[src/rtl/divider_cmd_master.sv]
//------------------------------------------------------------------------------
// Module   : divider_cmd_master
// Brief    : Packs divide requests into command words and collects tagged results.
// Revision : 1.0 - initial release
//------------------------------------------------------------------------------
`default_nettype none

module divider_cmd_master #(
  parameter int TIMEOUT = 255
) (
  input  logic         divider_clk,
  input  logic         reset_n,
  input  logic         req_valid,
  output logic         req_ready,
  input  logic [7:0]   req_mode,
  input  logic [63:0]  req_num,
  input  logic [63:0]  req_den,
  output logic         write,
  output logic [143:0] out_data,
  input  logic         write_in,
  input  logic [143:0] write_out,
  output logic         resp_valid,
  input  logic         resp_ready,
  output logic [63:0]  resp_q,
  output logic [63:0]  resp_r,
  output logic [1:0]   resp_err
);

  // Counter runs from the write cycle, so the abort lands TIMEOUT cycles after it.
  localparam logic [15:0] c_TO_LAST = 16'(TIMEOUT - 1);

  typedef enum logic [1:0] {
    S_IDLE  = 2'd0,
    S_ISSUE = 2'd1,
    S_WAIT  = 2'd2,
    S_RESP  = 2'd3
  } state_t;

  state_t         r_state;
  state_t         w_state_nxt;
  logic           r_alive;
  logic           r_win_d;
  logic [15:0]    r_cnt;
  logic [143:0]   r_cmd;
  logic [63:0]    r_q;
  logic [63:0]    r_r;
  logic [1:0]     r_err;

  logic           w_accept;
  logic           w_mode_ok;
  logic           w_fall;
  logic           w_tag_ok;
  logic [63:0]    w_num_p;
  logic [63:0]    w_den_p;
  logic           w_load_cmd;
  logic           w_load_resp;
  logic [63:0]    w_q_nxt;
  logic [63:0]    w_r_nxt;
  logic [1:0]     w_err_nxt;

  assign req_ready  = r_alive & (r_state == S_IDLE);
  assign write      = (r_state == S_ISSUE);
  assign resp_valid = (r_state == S_RESP);
  assign out_data   = r_cmd;
  assign resp_q     = r_q;
  assign resp_r     = r_r;
  assign resp_err   = r_err;

  assign w_accept  = req_valid & req_ready;
  assign w_mode_ok = (req_mode >= 8'd1) && (req_mode <= 8'd5);
  assign w_fall    = r_win_d & ~write_in;
  assign w_tag_ok  = (write_out[143:136] == 8'h0A) && (write_out[71:64] == 8'h0B);

  // Numerator field is one byte wider than the denominator for the narrow modes.
  always_comb begin
    w_num_p = req_num;
    w_den_p = req_den;
    case (req_mode)
      8'd1: begin w_num_p = {48'd0, req_num[15:0]}; w_den_p = {56'd0, req_den[7:0]};  end
      8'd2: begin w_num_p = {40'd0, req_num[23:0]}; w_den_p = {48'd0, req_den[15:0]}; end
      8'd3: begin w_num_p = {32'd0, req_num[31:0]}; w_den_p = {40'd0, req_den[23:0]}; end
      8'd4: begin w_num_p = {24'd0, req_num[39:0]}; w_den_p = {32'd0, req_den[31:0]}; end
      default: ;
    endcase
  end

  always_comb begin
    w_state_nxt = r_state;
    w_load_cmd  = 1'b0;
    w_load_resp = 1'b0;
    w_q_nxt     = 64'd0;
    w_r_nxt     = 64'd0;
    w_err_nxt   = 2'b00;
    case (r_state)
      S_IDLE: begin
        if (w_accept) begin
          if (w_mode_ok) begin
            w_load_cmd  = 1'b1;
            w_state_nxt = S_ISSUE;
          end else begin
            w_load_resp = 1'b1;
            w_err_nxt   = 2'b01;
            w_state_nxt = S_RESP;
          end
        end
      end
      S_ISSUE: w_state_nxt = S_WAIT;
      S_WAIT: begin
        if (w_fall) begin
          w_load_resp = 1'b1;
          w_q_nxt     = write_out[135:72];
          w_r_nxt     = write_out[63:0];
          w_err_nxt   = w_tag_ok ? 2'b00 : 2'b10;
          w_state_nxt = S_RESP;
        end else if (r_cnt >= c_TO_LAST) begin
          w_load_resp = 1'b1;
          w_err_nxt   = 2'b11;
          w_state_nxt = S_RESP;
        end
      end
      S_RESP: begin
        if (resp_ready) w_state_nxt = S_IDLE;
      end
      default: w_state_nxt = S_IDLE;
    endcase
  end

  always_ff @(posedge divider_clk or negedge reset_n) begin
    if (!reset_n) begin
      r_state <= S_IDLE;
    end else begin
      r_state <= w_state_nxt;
    end
  end

  always_ff @(posedge divider_clk or negedge reset_n) begin
    if (!reset_n) begin
      r_alive <= 1'b0;
      r_win_d <= 1'b0;
      r_cnt   <= 16'd0;
      r_cmd   <= 144'd0;
      r_q     <= 64'd0;
      r_r     <= 64'd0;
      r_err   <= 2'b00;
    end else begin
      r_alive <= 1'b1;
      r_win_d <= write_in;
      if (w_accept) begin
        r_cnt <= 16'd0;
      end else if ((r_state == S_ISSUE) || (r_state == S_WAIT)) begin
        r_cnt <= r_cnt + 16'd1;
      end
      if (w_load_cmd) begin
        r_cmd <= {8'h00, req_mode, w_num_p, w_den_p};
      end
      if (w_load_resp) begin
        r_q   <= w_q_nxt;
        r_r   <= w_r_nxt;
        r_err <= w_err_nxt;
      end
    end
  end

endmodule

`default_nettype wire

[config.mk]
export PLATFORM = asap7
export DESIGN_NAME = divider_cmd_master
export DESIGN_NICKNAME = d
export VERILOG_FILES = /design/src/rtl/divider_cmd_master.sv
export SDC_FILE = /design/constraint.sdc
export NUM_CORES = 1
export LEC_CHECK = 0
export BUFFER_PORTS_ARGS = -buffer_cell BUFx2_ASAP7_75t_R
export CAP_MARGIN = 20
export CORE_AREA = 1 1 20.2 20.4
export CORNER = WC
export CTS_CLUSTER_SIZE = 20
export DETAILED_ROUTE_END_ITERATION = 8
export DIE_AREA = 0 0 21.2 21.4
export GPL_ROUTABILITY_DRIVEN = 0
export PLACE_DENSITY = 0.79
export SKIP_CTS_REPAIR_TIMING = 1
export SLEW_MARGIN = 20
export SYNTH_ARGS = -nofsm -noshare
export SYNTH_HDL_FRONTEND = slang
export SYNTH_SLANG_ARGS = --single-unit
[constraint.sdc]
# times in ps, capacitances in fF
create_clock -name divider_clk -period 532 [get_ports divider_clk]
set_input_delay 53.2 -clock divider_clk [delete_from_list [all_inputs] [get_ports divider_clk]]
set_output_delay 53.2 -clock divider_clk [all_outputs]
set_load 0.5 [all_outputs]
Yosys cells after proc, flatten, opt, wreduce, memory -nomap -nowiden. Cells that the tools add are included.

Bits in writable memories: 0. Bits in latches: 0. Memories: 0. Register bits after elaboration: 286. Input bits: 285. Memory bits (read-only): 0.

Muxes and demuxes: 28. Reduce and logical (&&, ||, !) cells: 6. Multiply operators: 0. Divide/modulo/power cells: 0. Equal/unequal tests: 12. Order comparisons: 3. Bitwise logic cells: 4. Shift-type cells: 0. $add $sub $neg: 1.

Operators by type and width (number): 64-bit one-hot mux with 4 select lines (2); 64-bit 2-to-1 mux (4); 16-bit 2-to-1 mux (2); 16-bit by 1-bit adder with 16-bit output, second input constant (1); 8-bit by 2-bit == test with 1-bit output, second input constant (2); 8-bit by 4-bit == test with 1-bit output, second input constant (2); 16-bit by 8-bit >= comparator with 1-bit output, second input constant (1); 2-bit 2-to-1 mux (8); 1-bit 2-to-1 mux (9); 8-bit by 1-bit == test with 1-bit output, second input constant (1); 8-bit by 3-bit == test with 1-bit output, second input constant (1); 8-bit by 1-bit >= comparator with 1-bit output, second input constant (1); 8-bit by 3-bit <= comparator with 1-bit output, second input constant (1); 2-bit one-hot mux with 4 select lines (1); 2-bit == test, second input constant (2); 2-bit one-hot mux with 2 select lines (1); 1-bit bitwise AND (3); 3-bit != test, second input constant (1); 3-bit AND reduction (1); 2-bit by 1-bit == test with 1-bit output, second input constant (1); 1-bit logical AND (2); 2-bit logical NOT (1); 2-bit by 1-bit != test with 1-bit output, second input constant (1); 2-bit != test, second input constant (1); 4 further kinds (4).

Longest topological paths before layout. Gate-level depths: netlist (run 1).

Word-level depth: 5. Depth in mapped cells: 9.

Least setup slack after synthesis (run 1). OpenSTA, ideal clock, no wires.

Kind: reg-to-reg. From: register r_cnt[1]. To: register r_cnt[15]. Required time: 498.6 ps. Data arrival time: 437.4 ps. Buffers on the path: 0. Stages on the path, launching flop included: 6. Slack: 61.2 ps. Setup time: 33.4 ps. Cell sequence: DFFASRHQNx1 > OR4x1 > OR5x1 > OR4x1 > XOR2x2 > AND2x4.

Word-level cells in the longest chain between the ends: 3.

RTL lines: start: declaration (line 43) `logic [15:0] r_cnt;`; start signal: assignment (line 151) `r_cnt <= r_cnt + 16'd1;`; 16-bit by 1-bit adder with 16-bit output (line 151); 16-bit 2-to-1 mux (line 150) `end else if ((r_state == S_ISSUE) || (r_state == S_WAIT)) begin`; 16-bit 2-to-1 mux (line 148) `if (w_accept) begin`.

Every way passes these cells. The select of a mux whose other input is x is not followed. A chain may end at the register's enable or synchronous reset.

Worst setup path in the final report (run 1).
From: register r_state[0]. To: register r_cmd[121], in the netlist out_data[121].

Word-level cells in the longest chain between the ends: 5.

RTL lines: start: declaration (line 39) `state_t r_state;`; start signal: assignment (line 132) `r_state <= w_state_nxt;`; 2-bit logical NOT * (line 61, 94); 1-bit bitwise AND (line 61) `assign req_ready = r_alive & (r_state == S_IDLE);`; 1-bit bitwise AND (line 69) `assign w_accept = req_valid & req_ready;`; 1-bit 2-to-1 mux (line 96) `if (w_accept) begin`; 1-bit 2-to-1 mux * (line 94) `case (r_state)`; end signal: assignment (line 154) `r_cmd <= {8'h00, req_mode, w_num_p, w_den_p};`; end: declaration (line 44) `logic [143:0] r_cmd;`.

Every way passes the cells marked *; elsewhere a longest branch is shown, timed or not.

==> flow_summary.ini, run 1 <==
[sta]
period_share_pct = 97.0
fin_tns_setup_ps = 0
relSlewSlack_pct = 25.4
finalCriticalPeriod_ps = 516
clock_skew_ps = 9.19
hold_viol = 234
whs_ps = -60.5
fmax_mhz = 1940
slew_viol_final = 0
worst_slew_pin_slew_ps = 239
setup_viol = 0

[clocking]
cts.sink_count = 286
insertion_delay_ps = 141
cts_buffers = 36
htree_levels = 2
clk_pin_slew_ps = 24
cts_buffer_depth = 3
cts_root_buffer = BUFx4
cts_tree = done

[synth]
netlist_area_um2 = 182
yosys-top-cells-count = 286 x DFFASRHQNx1, 275 x INVx1, 195 x BUFx2, 128 x AO32x1, 53 x AO22x1
synth_top_area_share_pct = 59.6
yosysSeqAreaShare_pct = 59.6
ys_ff_latch = 286
synth_warnings = 1
synthFlopType = DFFASRHQNx1
async_reset_ff_share_pct = 100
ys_top_cells_by_area = DFFASRHQNx1 60%, AO32x1 8.2%, BUFx2 7.8%
synth.distinct_cells = 33
synth_top_cell_by_area = DFFASRHQNx1
syn_inst = 1170
syn_area_per_cell_um2 = 0.155
synth_most_common_cell = DFFASRHQNx1

[detailed_routing]
wire_per_inst_um = 2.29
firstDrtPassIters = 4
route.detailed.drc = 0
antenna_left = 0
routed_wl_um = 5600
viasPerCell = 6.76
vias = 16500
drt-initial-drc-count = 499

[power_and_ir_drop]
leakage_nw = 2790
finalPower_mw = 1.56
p_per_area_mw_per_mm2 = 5870
vdd_drop_max_mv = 2.59

[grt]
grtUsageTotal_pct = 12.0
grt-ovfl-total = 0
grt_pass1_vias = 12900
grt_max_degree = 115
m3_usage_pct = 22.7
use_m4_pct = 5.26
use_m2_pct = 25.0
grt_pass1_wl_um = 6960
grt.busiest_layer = M2

[final_layout]
nFillCells = 1431
drive_gt1_share_pct = 50.5
nNetsFinal = 2566
areaGrowthSynthToFinish_pct = 46.0
antenna_cells = 0

[run_status]
violations = hold timing
status = finished, violations left

[worst_setup_path]
endpoint_kind = register
arrival_ps = 624
path_max_fanout = 61
critPathKind = register to register
cp.required_ps = 640
start_kind = register
rrSetupSlack_ps = 16

[placement]
dpl.hpwl_um = 3540
io_buffers = 553

[die]
rows = 71
core_area_um2 = 367
chipHeight_um = 21.4
dieWidth_um = 21.2
start_util_pct = 49.5
io_pins = 562
die-area_um2 = 454

[job]
max-cap-violations = 0

[min_path]
hold_class = primary input to register
[cell families after synthesis]
family	count (synthesis)	share of synthesized area (%)
AOI/OAI and AO/OA	289	19.3
xor gates and xnor gates	5	0.449
buffers and inverters	489	15.6
DFF	286	59.6
other	2	0.0481
and+or+nand+nor	99	5.03
[registers in the layout, indices dropped and copies added, names as in the netlist]
| name | flops |
|---|---|
| out_data | 136 |
| r_alive | 1 |
| r_cnt | 16 |
| r_state | 2 |
| r_win_d | 1 |
| resp_err | 2 |
| resp_q | 64 |
| resp_r | 64 |
[cells in the final DEF, fill, tap and decap left out, types with 2 or more instances in the layout]
master / n
BUFx2: 991
TIEHIx1: 287
DFFASRHQNx1: 286
INVx1: 275
AO32x1: 128
AO22x1: 53
AO22x2: 51
BUFx8: 41
AND2x2: 35
AO21x1: 32
OR3x1: 13
AND3x1: 11
OR4x1: 10
NAND2x1: 10
OAI21x1: 10
TIELOx1: 8
BUFx6f: 8
OR2x2: 6
OA21x2: 6
BUFx3: 6
BUFx4: 5
NOR2x1: 4
AND4x1: 4
XOR2x2: 4
OR5x1: 3
AOI21x1: 3
BUFx10: 3
OA211x2: 2
[where the power goes]
| group | internal (mW) | leakage, nW | switching (mW) | total [mW] |
|---|---|---|---|---|
| sequential | 0.543 | 577 | 0.0453 | 0.589 |
| combinational | 0.289 | 2050 | 0.255 | 0.546 |
| clock | 0.247 | 166 | 0.177 | 0.424 |
| total | 1.08 | 2790 | 0.478 | 1.56 |
[stage by stage]
stage / utilization [%] / area [um^2] / setup WS, ps / cells
2_1_floorplan: - / 195 / 61.2 / 1463
3_3_place_gp: 61.5 / 226 / 39.9 / 1975
3_5_place_dp: 61.5 / 226 / 38.3 / 1975
5_1_grt: 72.3 / 266 / -0.581 / 2449
4_1_cts: 64.0 / 235 / 33.3 / 2039
6_report: 72.3 / 266 / 15.9 / 2449
[critical path: stages (launching register included)]
cell and delay (ps):
DFFASRHQNx1 129, NAND2x2 43, OR3x1 53, OR3x1 47, BUFx6f 57, BUFx24 72, AO22x2 47
[routing by layer]
layer  up-vias  wire [um]
M1        5684          -
M2        8500       1450
M7           -          0
M3        1901       2790
M6           0          0
M5           4        482
M4         458        877
[worst paths after layout]
check                                       startpoint                         to  depth (start not counted)
worst min-delay path                       req_den[33]   out_data[33]$_DFFE_PN0P_                          2
worst max register to register  r_state[0]$_DFFE_PN0P_  out_data[121]$_DFFE_PN0P_                          6
min in group asynchronous                      reset_n  out_data[134]$_DFFE_PN0P_                          3
max in group asynchronous                      reset_n   out_data[17]$_DFFE_PN0P_                          3
worst max-delay path            r_state[0]$_DFFE_PN0P_  out_data[121]$_DFFE_PN0P_                          6
worst min register to register   r_cnt[10]$_DFFE_PN0P_      r_cnt[10]$_DFFE_PN0P_                          1
[final cells by class]
cell class              instances  area [um^2]  share of cell area (%)
inverters                     275         12.0                    4.53
well taps                     142         4.14                    1.56
clock buffers                  62         9.04                    3.40
flip-flops and latches        286          108                    40.8
tie cells                     295         12.9                    4.86
clock inverters                 2        0.160                  0.0604
repair buffers                994         73.7                    27.8
multi-input cells             393         45.1                    17.0
Note: power is estimated with default switching activity, not from simulation.
==> run 2, diff against run 1 <==
- ABC_AREA: not set -> 1
- CORE_AREA: 1 1 20.2 20.4 -> 1 1 21.3 21.5
- DIE_AREA: 0 0 21.2 21.4 -> 0 0 22.3 22.5
- PLACE_DENSITY: 0.79 -> 0.8
==> run 2 against run 1 <==
Against the previous run:
- the flow still finishes with violations (hold timing)
- global-route usage grew 0.28 points
- fmax grew 0.40%
- sequential share of layout area shrank 6.1 points
- register-to-register slack gained 2 ps
- die area grew 11%
- sequential cell count is the same
- sequential power grew 5.1%
- routed wire length grew 14%
- core utilization grew 3.9 points
- power grew 11%
- critical path type unchanged
- critical endpoint is now resp_q[11]$_DFFE_PN0P_
- largest cell class unchanged
- largest power group unchanged
==> flow_summary.ini, run 2 <==
[synth]
synth_warnings = 1
synthFlopType = DFFASRHQNx1
synth_most_common_cell = INVx1
yosysSeqAreaShare_pct = 51.4
synth_top_area_share_pct = 51.4
synth.distinct_cells = 31
synth_top_cell_by_area = DFFASRHQNx1
async_reset_ff_share_pct = 100
syn_inst = 1428
ys_ff_latch = 286
yosys-top-cells-count = 309 x INVx1, 303 x OAI21x1, 290 x NAND2x1, 286 x DFFASRHQNx1, 61 x NAND3x1
ys_top_cells_by_area = DFFASRHQNx1 51%, OAI21x1 17%, NAND2x1 12%
syn_area_per_cell_um2 = 0.148
netlist_area_um2 = 211

[power_and_ir_drop]
leakage_nw = 3580
vdd_drop_max_mv = 2.69
finalPower_mw = 1.73
p_per_area_mw_per_mm2 = 5530

[clocking]
clk_pin_slew_ps = 24
cts_buffer_depth = 3
htree_levels = 2
cts_buffers = 37
cts_tree = done
insertion_delay_ps = 146
cts.sink_count = 286
cts_root_buffer = BUFx4

[grt]
use_m2_pct = 24.8
grt-ovfl-total = 0
grt_pass1_vias = 14900
m3_usage_pct = 24.6
use_m4_pct = 5.75
grt.busiest_layer = M2
grtUsageTotal_pct = 12.3
grt_pass1_wl_um = 7920
grt_max_degree = 84

[final_layout]
final_area_um2 = 312
nNetsFinal = 3061
drive_gt1_share_pct = 42.5
fin_util_pct = 76.2
areaGrowthSynthToFinish_pct = 48.0
largest_register_ffs = 136
antenna_cells = 0
layout_commonest_cell = BUFx2
final_cell_mix = 1,074 x BUFx2, 309 x INVx1, 303 x OAI21x1

[sta]
setup_viol = 0
finalCriticalPeriod_ps = 514
period_share_pct = 96.6
fin_ws_ps = 18.0
clock_skew_ps = 13.2
relSlewSlack_pct = 37.7
fmax_mhz = 1950
slew_viol_final = 0
whs_ps = -60.7
hold_viol = 116
worst_slew_pin_slew_ps = 199

[placement]
place_ws_ps = 25.3
io_buffers = 553
dpl_cell_area_um2 = 265
dpl.hpwl_um = 4170

[worst_setup_path]
path_max_fanout = 12
cp.required_ps = 668
start_kind = register
critPathKind = register to register
endpoint_kind = register
arrival_ps = 650

[detailed_routing]
firstDrtPassIters = 4
antenna_left = 0
viasPerCell = 6.35
vias = 18800
drt-initial-drc-count = 381
routed_wl_um = 6390
wire_per_inst_um = 2.16
route.detailed.drc = 0

[run_status]
status = finished, violations left
violations = hold timing

[min_path]
hold_class = primary input to register

[die]
chipHeight_um = 22.5
start_util_pct = 51.5
dieWidth_um = 22.3
io_pins = 562
die-area_um2 = 502
rows = 75
core_area_um2 = 410

[job]
max-cap-violations = 0
run 2: cell count changes in the layout (fill, tap and decap cells not counted), sizes merged, moves of 27 or more:
cell / delta
AND2: -29
AO21: -27
AO22: -103
AO32: -128
BUF: +109
INV: +38
NAND2: +282
NAND3: +61
NOR2: +36
OAI21: +293
run 2: final cells by class:
cell class	count	area, um^2
inverters	312	13.7
flip-flops and latches	286	108
well taps	150	4.37
clock inverters	3	0.219
clock buffers	64	10.6
tie cells	295	12.9
repair buffers	1101	82.4
fillers	1609	97.7
multi-input cells	743	79.7
run 2: where the power goes:
| part | internal, mW | switching [mW] | total [mW] | leakage (nW) |
|---|---|---|---|---|
| logic | 0.279 | 0.338 | 0.619 | 2770 |
| clock network | 0.301 | 0.186 | 0.488 | 204 |
| registers | 0.535 | 0.0838 | 0.619 | 601 |
| total | 1.12 | 0.608 | 1.73 | 3580 |
run 2: through the flow:
| stage | instances | setup TNS, ps |
|---|---|---|
| global route | 2954 | -13.8 |
| CTS | 2458 | 0 |
| detailed placement | 2391 | 0 |
| finish | 2954 | 0 |
| floorplan | 1721 | 0 |
| global placement | 2391 | 0 |
run 2: cell families (layout without fill, tap and decap cells):
group,Yosys count,in the layout,share of synthesized area [%]
AOI/OAI and AO/OA,326,326,18.0
buffers and inverters,397,1480,10.8
other,2,295,0.0414
and+or+nand+nor,414,414,19.6
xor gates and xnor gates,3,3,0.228
DFF,286,286,51.4
run 2: final timing paths:
check / from / to / slack, ps / depth (start not counted)
worst max-delay path: r_cnt[7]$_DFFE_PN0P_ / resp_q[11]$_DFFE_PN0P_ / 18 / 8
worst min-delay path: write_out[14] / resp_r[14]$_DFFE_PN0P_ / -61 / 3
worst max register to register: r_cnt[7]$_DFFE_PN0P_ / resp_q[11]$_DFFE_PN0P_ / 18 / 8
worst min register to register: resp_q[40]$_DFFE_PN0P_ / resp_q[40]$_DFFE_PN0P_ / 82 / 1
max in group asynchronous: reset_n / resp_r[1]$_DFFE_PN0P_ / 399 / 6
min in group asynchronous: reset_n / out_data[120]$_DFFE_PN0P_ / 19 / 5
run 2: worst max-delay path, cell delays in order (launching register included):
cell and delay, ps:
DFFASRHQNx1 115, NOR2x1 27, NAND2x1 37, NOR2x1 36, NOR3x1 30, OAI21x1 88, BUFx2 102, OAI21x1 27
BUFx2 35
run 2: metal layers:
| layer | routed length [um] | vias to the layer above |
|---|---|---|
| M3 | 3300 | 1771 |
| M7 | 0 | - |
| M5 | 446 | 0 |
| M1 | - | 6717 |
| M4 | 889 | 452 |
| M6 | 0 | 0 |
| M2 | 1750 | 9820 |
==> run 3, diff against run 2 <==
- CELL_PAD_IN_SITES_DETAIL_PLACEMENT: not set -> 2
- CELL_PAD_IN_SITES_GLOBAL_PLACEMENT: not set -> 2
- CORE_AREA: 1 1 21.3 21.5 -> 1 1 26.4 26.6
- DIE_AREA: 0 0 22.3 22.5 -> 0 0 27.4 27.6
- PLACE_DENSITY: 0.8 -> 0.79
==> run 3 against run 2 <==
Against the previous run:
- the flow still finishes with violations (hold timing)
- critical path depth grew 1
- core utilization decreased by 28 points
- combinational power rose by 3%
- register-to-register slack worse by 3 ps
==> flow_summary.ini, run 3 (same netlist as run 2, synthesis figures left out) <==
[run_status]
status = finished, violations left
violations = hold timing

[power_and_ir_drop]
leakage_nw = 3460
vdd_drop_max_mv = 2.51
p_per_area_mw_per_mm2 = 5370

[sta]
fmax_mhz = 1930
relSlewSlack_pct = 37.2
clock_skew_ps = 12.9
finalCriticalPeriod_ps = 517
setup_viol = 0
period_share_pct = 97.3
worst_slew_pin_slew_ps = 201
whs_ps = -30.6
fin_ws_ps = 14.5
hold_viol = 25
slew_viol_final = 0

[clocking]
cts_tree = done
cts_root_buffer = BUFx8
cts_buffers = 19
cts.sink_count = 286
clk_pin_slew_ps = 21
cts_buffer_depth = 3
htree_levels = 1
insertion_delay_ps = 128

[grt]
grt_pass1_wl_um = 9480
grt_pass1_vias = 15900
grt-ovfl-total = 0
grt_max_degree = 60
grtUsageTotal_pct = 9.99

[detailed_routing]
vias = 19000
routed-wl-m3_um = 4590
wl_m4_um = 770
route.detailed.drc = 0
wire_per_inst_um = 2.82
wl_m2_um = 2660
antenna_left = 0
firstDrtPassIters = 4
drt-initial-drc-count = 257
viasPerCell = 6.29
routed_wl_um = 8500

[final_layout]
largest_register_ffs = 136
drive_gt1_share_pct = 42.0
nFillCells = 4466
nNetsFinal = 3054
antenna_cells = 0
areaGrowthSynthToFinish_pct = 47.9
final_cell_mix = 1,081 x BUFx2, 309 x INVx1, 303 x OAI21x1
fin_util_pct = 48.6
layout_commonest_cell = BUFx2

[die]
core_area_um2 = 643
rows = 94
dieWidth_um = 27.4
io_pins = 562
chipHeight_um = 27.6
start_util_pct = 32.8
die-area_um2 = 756

[worst_setup_path]
crit_chain = AND2x4 > NAND2x2 > NOR2x2 > INVx1 > NOR2x2 > INVx6 > BUFx6f > NAND2x1 > OAI21x1
path_max_fanout = 29
cp.required_ps = 614
timing.critical_path.buf_inv = 3
r2r_cells = 9
cp_num_cells = 9
critPathKind = register to register
crit_top_cell = NOR2x2
critPathMaxStageDelay_ps = 109
endpoint_kind = register
arrival_ps = 600
rrSetupSlack_ps = 15
start_kind = register
critPathSlowestCell = DFFASRHQNx1
critical-path-top-delay-family = simple AND/OR/NAND/NOR gates

[placement]
place_ws_ps = 38.8
io_buffers = 553
dpl.hpwl_um = 5140

[min_path]
hold_class = primary input to register
hold_path_depth = 3

[job]
max-cap-violations = 0
run 3: worst paths after layout:
path	from	to
setup reg to reg	r_state[1]$_DFFE_PN0P_	out_data[93]$_DFFE_PN0P_
max in group asynchronous	reset_n	out_data[29]$_DFFE_PN0P_
hold / removal	req_num[53]	out_data[117]$_DFFE_PN0P_
setup / recovery	r_state[1]$_DFFE_PN0P_	out_data[93]$_DFFE_PN0P_
hold reg to reg	resp_r[38]$_DFFE_PN0P_	resp_r[38]$_DFFE_PN0P_
min in group asynchronous	reset_n	out_data[37]$_DFFE_PN0P_
run 3: worst min-delay path: cells and delay by family:
family                 cells  cell delay [ps]
and+or+nand+nor            1               25
buffers and inverters      1               24
AOI/OAI and AO/OA          1               15
run 3: per-layer routing:
metal / vias up / part of all wire (%) / track usage (%)
M1: 6686 / - / -
M2: 10700 / 31 / 19.7
M3: 1225 / 54 / 20.7
M4: 399 / 9.1 / 4.40
M5: 0 / 5.7 / 4.29
M6: 0 / 0 / 0
M7: - / 0 / 0
run 3: layout make-up:
type                            instances  area (um^2)  share of cell area (%)
Clock buffer                           28         7.28                    2.33
Timing Repair Buffer                 1112         82.9                    26.5
Clock inverter                          4        0.365                   0.117
Tie cell                              295         12.9                    4.13
Tap cell                              236         6.88                    2.20
Inverter                              312         13.7                    4.40
Multi-Input combinational cell        743         79.7                    25.5
Sequential cell                       286          108                    34.7
run 3: power by group:
group          total (mW)  internal [mW]  switching (mW)
clock               0.412          0.226           0.185
combinational       0.638          0.275           0.360
sequential          0.626          0.535          0.0898
total                1.68           1.04           0.635
run 3: per-stage QoR:
step | area [um^2] | setup TNS (ps) | instances | total power, mW
3_3_place_gp | 268 | 0 | 2480 | 1.17
3_5_place_dp | 268 | 0 | 2480 | 1.19
5_1_grt | 312 | -11.3 | 3016 | 1.73
4_1_cts | 275 | 0 | 2512 | 1.60
2_1_floorplan | 224 | 0 | 1721 | 0.968
6_report | 312 | 0 | 3016 | 1.68
